**src/rtl/calc_pkg.sv**
```systemverilog
// Shared calculator definitions: the serial-subtractor state type and default datapath width.
// Latency: n/a (declarations only).
// Backpressure: n/a.
package calc_pkg;

    // Default operand/result width for calculator datapath blocks.
    localparam int CALC_WIDTH = 8;

    // Serial subtractor control states.
    typedef enum logic [1:0] {
        IDLE = 2'd0,
        RUN  = 2'd1,
        DONE = 2'd2
    } calc_state_t;

endpackage

```
**src/rtl/one_bit_subtractor.sv**
```systemverilog
// Combinational full-subtractor cell: Diff = A - B - Bin (one bit), Bout = borrow out.
// Latency: 0 cycles (pure combinational).
// Backpressure: none.
// Ports: A, B, Bin (inputs); Diff, Bout (outputs).
module one_bit_subtractor (
    input  logic A,
    input  logic B,
    input  logic Bin,
    output logic Diff,
    output logic Bout
);

    assign Diff = A ^ B ^ Bin;
    // Borrow when B exceeds A outright, or when they are equal and a borrow ripples in.
    assign Bout = (~A & B) | (~(A ^ B) & Bin);

endmodule

```
**src/rtl/serial_subtractor.sv**
```systemverilog
// Bit-serial N-bit subtractor: (A - B - Borrow_in) mod 2^N, one bit per clock through a single cell.
// Latency: done pulses N cycles after the accepted start edge; one operation per N+2 cycles.
// Backpressure: start is only sampled in IDLE; requests while busy are dropped, never queued.
// Ports: clk, rst (async, active-high); start, A, B, Borrow_in (request);
//        busy, done, Diff, Borrow_out, Overflow, Zero (registered status and results).
module serial_subtractor
    import calc_pkg::*;
#(
    parameter int N = CALC_WIDTH
) (
    input  logic         clk,
    input  logic         rst,
    input  logic         start,
    input  logic [N-1:0] A,
    input  logic [N-1:0] B,
    input  logic         Borrow_in,
    output logic         busy,
    output logic         done,
    output logic [N-1:0] Diff,
    output logic         Borrow_out,
    output logic         Overflow,
    output logic         Zero
);

    // Counter only has to reach N-1; the last-bit compare is exact, so no aliasing for any N >= 2.
    localparam int CW = (N > 1) ? $clog2(N) : 1;
    localparam logic [CW-1:0] LAST_BIT = CW'(N - 1);

    calc_state_t   state;
    logic [N-1:0]  a_sh;
    logic [N-1:0]  b_sh;
    logic [N-1:0]  res_sh;
    logic          bw;
    logic          a_msb;
    logic          b_msb;
    logic [CW-1:0] cnt;

    logic          d_bit;
    logic          bw_next;
    logic [N-1:0]  diff_fin;

    one_bit_subtractor u_cell (
        .A    (a_sh[0]),
        .B    (b_sh[0]),
        .Bin  (bw),
        .Diff (d_bit),
        .Bout (bw_next)
    );

    // Result register after this cycle's bit is shifted in; on the last bit it is the full difference.
    assign diff_fin = {d_bit, res_sh[N-1:1]};

    always_ff @(posedge clk or posedge rst) begin
        if (rst) begin
            state      <= IDLE;
            a_sh       <= '0;
            b_sh       <= '0;
            res_sh     <= '0;
            bw         <= 1'b0;
            a_msb      <= 1'b0;
            b_msb      <= 1'b0;
            cnt        <= '0;
            busy       <= 1'b0;
            done       <= 1'b0;
            Diff       <= '0;
            Borrow_out <= 1'b0;
            Overflow   <= 1'b0;
            Zero       <= 1'b0;
        end else begin
            case (state)
                IDLE: begin
                    if (start) begin
                        a_sh  <= A;
                        b_sh  <= B;
                        bw    <= Borrow_in;
                        // Sign bits are shifted out during RUN, so keep them for the overflow flag.
                        a_msb <= A[N-1];
                        b_msb <= B[N-1];
                        cnt   <= '0;
                        busy  <= 1'b1;
                        state <= RUN;
                    end
                end
                RUN: begin
                    a_sh   <= a_sh >> 1;
                    b_sh   <= b_sh >> 1;
                    bw     <= bw_next;
                    res_sh <= diff_fin;
                    if (cnt == LAST_BIT) begin
                        cnt        <= '0;
                        state      <= DONE;
                        done       <= 1'b1;
                        Diff       <= diff_fin;
                        Borrow_out <= bw_next;
                        // d_bit is the result MSB on the final bit.
                        Overflow   <= (a_msb != b_msb) && (d_bit != a_msb);
                        Zero       <= ~|diff_fin;
                    end else begin
                        cnt <= cnt + CW'(1);
                    end
                end
                DONE: begin
                    done  <= 1'b0;
                    busy  <= 1'b0;
                    state <= IDLE;
                end
                default: begin
                    state <= IDLE;
                end
            endcase
        end
    end

endmodule
```
**config.mk**
```make
export PLATFORM = asap7
export DESIGN_NAME = serial_subtractor
export DESIGN_NICKNAME = d
export VERILOG_FILES = /design/src/rtl/calc_pkg.sv /design/src/rtl/one_bit_subtractor.sv /design/src/rtl/serial_subtractor.sv
export SDC_FILE = /design/constraint.sdc
export NUM_CORES = 1
export LEC_CHECK = 0
export BUFFER_PORTS_ARGS = -buffer_cell BUFx2_ASAP7_75t_R
export CORE_ASPECT_RATIO = 1.1
export CORE_MARGIN = 2.5
export CORE_UTILIZATION = 62
export CORNER = WC
export DETAILED_ROUTE_END_ITERATION = 6
export PLACE_DENSITY = 0.87
export SLEW_MARGIN = 5
export SYNTH_ARGS = -nofsm -noshare
export SYNTH_HDL_FRONTEND = slang
export SYNTH_SLANG_ARGS = --single-unit
```
**constraint.sdc**
```tcl
# times in ps, capacitances in fF
create_clock -name clk -period 610 [get_ports clk]
set_clock_uncertainty 15 [all_clocks]
set_input_delay 152.5 -clock clk [delete_from_list [all_inputs] [get_ports clk]]
set_output_delay 152.5 -clock clk [all_outputs]
set_load 1 [all_outputs]
```
==> impl_metrics.py <==
metrics = {
    "floorplanning": {
        "initial_core_util": 0.647,
        "die_height_um": 12.5,
        "io_pins": 33,
        "die_x_um": 11.8,
        "fp-row-count": 27,
        "core-area_um2": 49.2,
        "die-area_um2": 148,
    },
    "layout": {
        "synthToLayoutAreaGrowth_pct": 16.8,
        "fin_cells": 339,
        "final_nets": 305,
        "num_antenna_cells": 0,
        "fillers": 251,
        "drive_above_1_share": 0.305,
        "final_cell_mix": "DFFASRHQNx1, TIEHIx1, BUFx2",
    },
    "critical_path": {
        "cp.arrival_ps": 502,
        "cp.required_ps": 655,
        "critPathCaptureType": "flip-flop",
        "crit_slowest_cell": "OR5x2",
        "crit_path_max_incr_delay_ps": 114,
        "cp_cell_sequence": "BUFx2, OR5x2, INVx5, AND3x1, AO21x2",
        "worst-path-buf-inv": 2,
        "critPathTopFamily": "simple AND/OR/NAND/NOR gates",
        "critPathLaunchType": "flip-flop",
        "path_class": "flip-flop to flip-flop",
        "critPathMaxFanout": 23,
    },
    "clock_network": {
        "hold_buffers": 0,
        "clk_latency_ps": 84,
        "cts_tree": "built",
        "ctsResizeCount": 0,
        "htree_levels": 2,
        "clockRootBuffer": "BUFx2",
        "cts.sinks": 44,
        "cts-buffers-inserted": 5,
        "cts_buffer_depth": 2,
        "clk_pin_slew_ps": 60,
        "postCtsSetupBuffers": 0,
    },
    "detailed_routing": {
        "vias_per_cell": 6.15,
        "vias": 2085,
        "avgRoutedWirePerCell_um": 1.69,
        "wl_um": 572,
        "ant_nets": 0,
        "drtIter0Drc": 95,
        "drcViolationCount": 0,
        "drt_first_pass_iters": 4,
    },
    "yosys": {
        "syn_area_per_cell_um2": 0.150,
        "synth_cell_type_count": 29,
        "synth.cell_area_um2": 31.9,
        "yosys_register_bits": 44,
        "yosysSeqAreaShare": 0.524,
        "ys_warn_count": 1,
        "syn_inst": 212,
    },
    "place": {
        "hpwl_um": 434,
        "dp_cells": 331,
        "finalWeightedCongestion": 0.511,
        "io_buffers": 32,
        "pre_cts_slack_ps": 162,
    },
    "timing": {
        "fin_ws_ps": 153,
        "min_period_ps": 457,
        "maxSlewHeadroom": 0.426,
        "worstMarginPinSlew_ps": 184,
        "rsz0062_at_grt": "no",
        "setup_viol": 0,
        "fmax_ghz": 2.19,
        "final_hold_viol_count": 0,
        "fin_tns_setup_ps": 0,
        "fin_crit_sh": 0.750,
        "maxSlewViolCount": 0,
    },
    "outcome": {
        "status": "complete, no violations",
    },
    "power_and_ir_drop": {
        "leakagePower_nw": 302,
        "power_density_nw_per_um2": 8980,
        "ir_worst_vdd_mv": 1.88,
    },
    "global_routing": {
        "grtUsageTotal": 0.0498,
        "gr-total-overflow": 0,
        "grt_pass1_wl_um": 945,
        "grt_pass1_vias": 1853,
        "grt_max_degree": 28,
    },
    "flow_run": {
        "maxCapViolations": 0,
    },
    "worst_hold_path": {
        "hp-class": "flip-flop to flip-flop",
    },
}
[worst paths after layout]
path | from | endpoint | slack, ps | cells after the start
min | bw | bw | 66 | 1
max | state[0] | Zero | 153 | 5
min reg2reg | bw | bw | 66 | 1
max reg2reg | state[0] | Zero | 153 | 5
max in group asynchronous | rst | cnt[0] | 354 | 3
min in group asynchronous | rst | Zero | 88 | 2
[layout make-up]
type	count	area (um^2)	area share
clock buffers	7	0.714	0.0192
well taps	54	1.57	0.0423
multi-input cells	113	11.8	0.316
repair buffers	36	2.64	0.0709
inverters	40	1.85	0.0498
flip-flops and latches	44	16.7	0.448
tie cells	44	1.92	0.0517
clock inverters	1	0.0729	0.00196
[kinds of logic (layout without fill, tap and decap cells)]
logic type	count (synthesis)	in the layout	synth area share
AND/OR/NAND/NOR	47	47	0.135
adder cells (fa/ha/maj)	1	1	0.00641
flip-flops	44	44	0.524
AO/OA/AOI/OAI	65	65	0.227
other	1	44	0.00137
buffers and inverters	54	84	0.106
[state kept, by name, indices dropped and copies added, names as in the netlist, 2 cells and up]
register and cells:
Diff 8, a_sh 8, b_sh 8, res_sh 7
cnt 3, state 2
[synthesized netlist by cell type, drive strengths merged]
cell type  number  area, um^2
OR3            16        1.40
FA              1       0.204
AO21            5       0.452
OR4             2       0.233
DFFASRHQN      44        16.7
AO32            2       0.233
AND2            3       0.262
INV            40        1.84
NAND2          13        1.20
OA21           17        1.74
AO22            1       0.131
OR5             1       0.131
AOI21          21        2.45
AND4            2       0.204
AND3            9       0.787
TIEHI           1      0.0437
OA211          15        1.75
NOR2            1      0.0875
OAI21           3       0.350
AOI22           1       0.146
BUF            14        1.55
[power breakdown]
group / internal [mW] / switching (mW)
Combinational: 0.0813 / 0.0769
Clock: 0.0158 / 0.0209
Sequential: 0.114 / 0.0254
[metal layers]
layer / vias to the layer above / GRT usage / wire, um
M1: 800 / - / -
M2: 1135 / 0.106 / 198
M3: 127 / 0.0926 / 271
M4: 23 / 0.0240 / 64
M5: 0 / 0.0219 / 37
M6: 0 / 0 / 0
M7: - / 0 / 0
[through the flow]
stage | cell area [um^2] | util | hold slack (ps) | power [mW]
global route | 37.2 | 0.756 | 70.8 | 0.348
global placement | 36.4 | 0.740 | 67.8 | 0.297
floorplan | 33.7 | - | 64.9 | 0.283
finish | 37.2 | 0.756 | 66.3 | 0.334
detailed placement | 36.4 | 0.740 | 68.7 | 0.301
CTS | 37.2 | 0.756 | 66.8 | 0.335
Note: power is estimated with default switching activity, not from simulation.
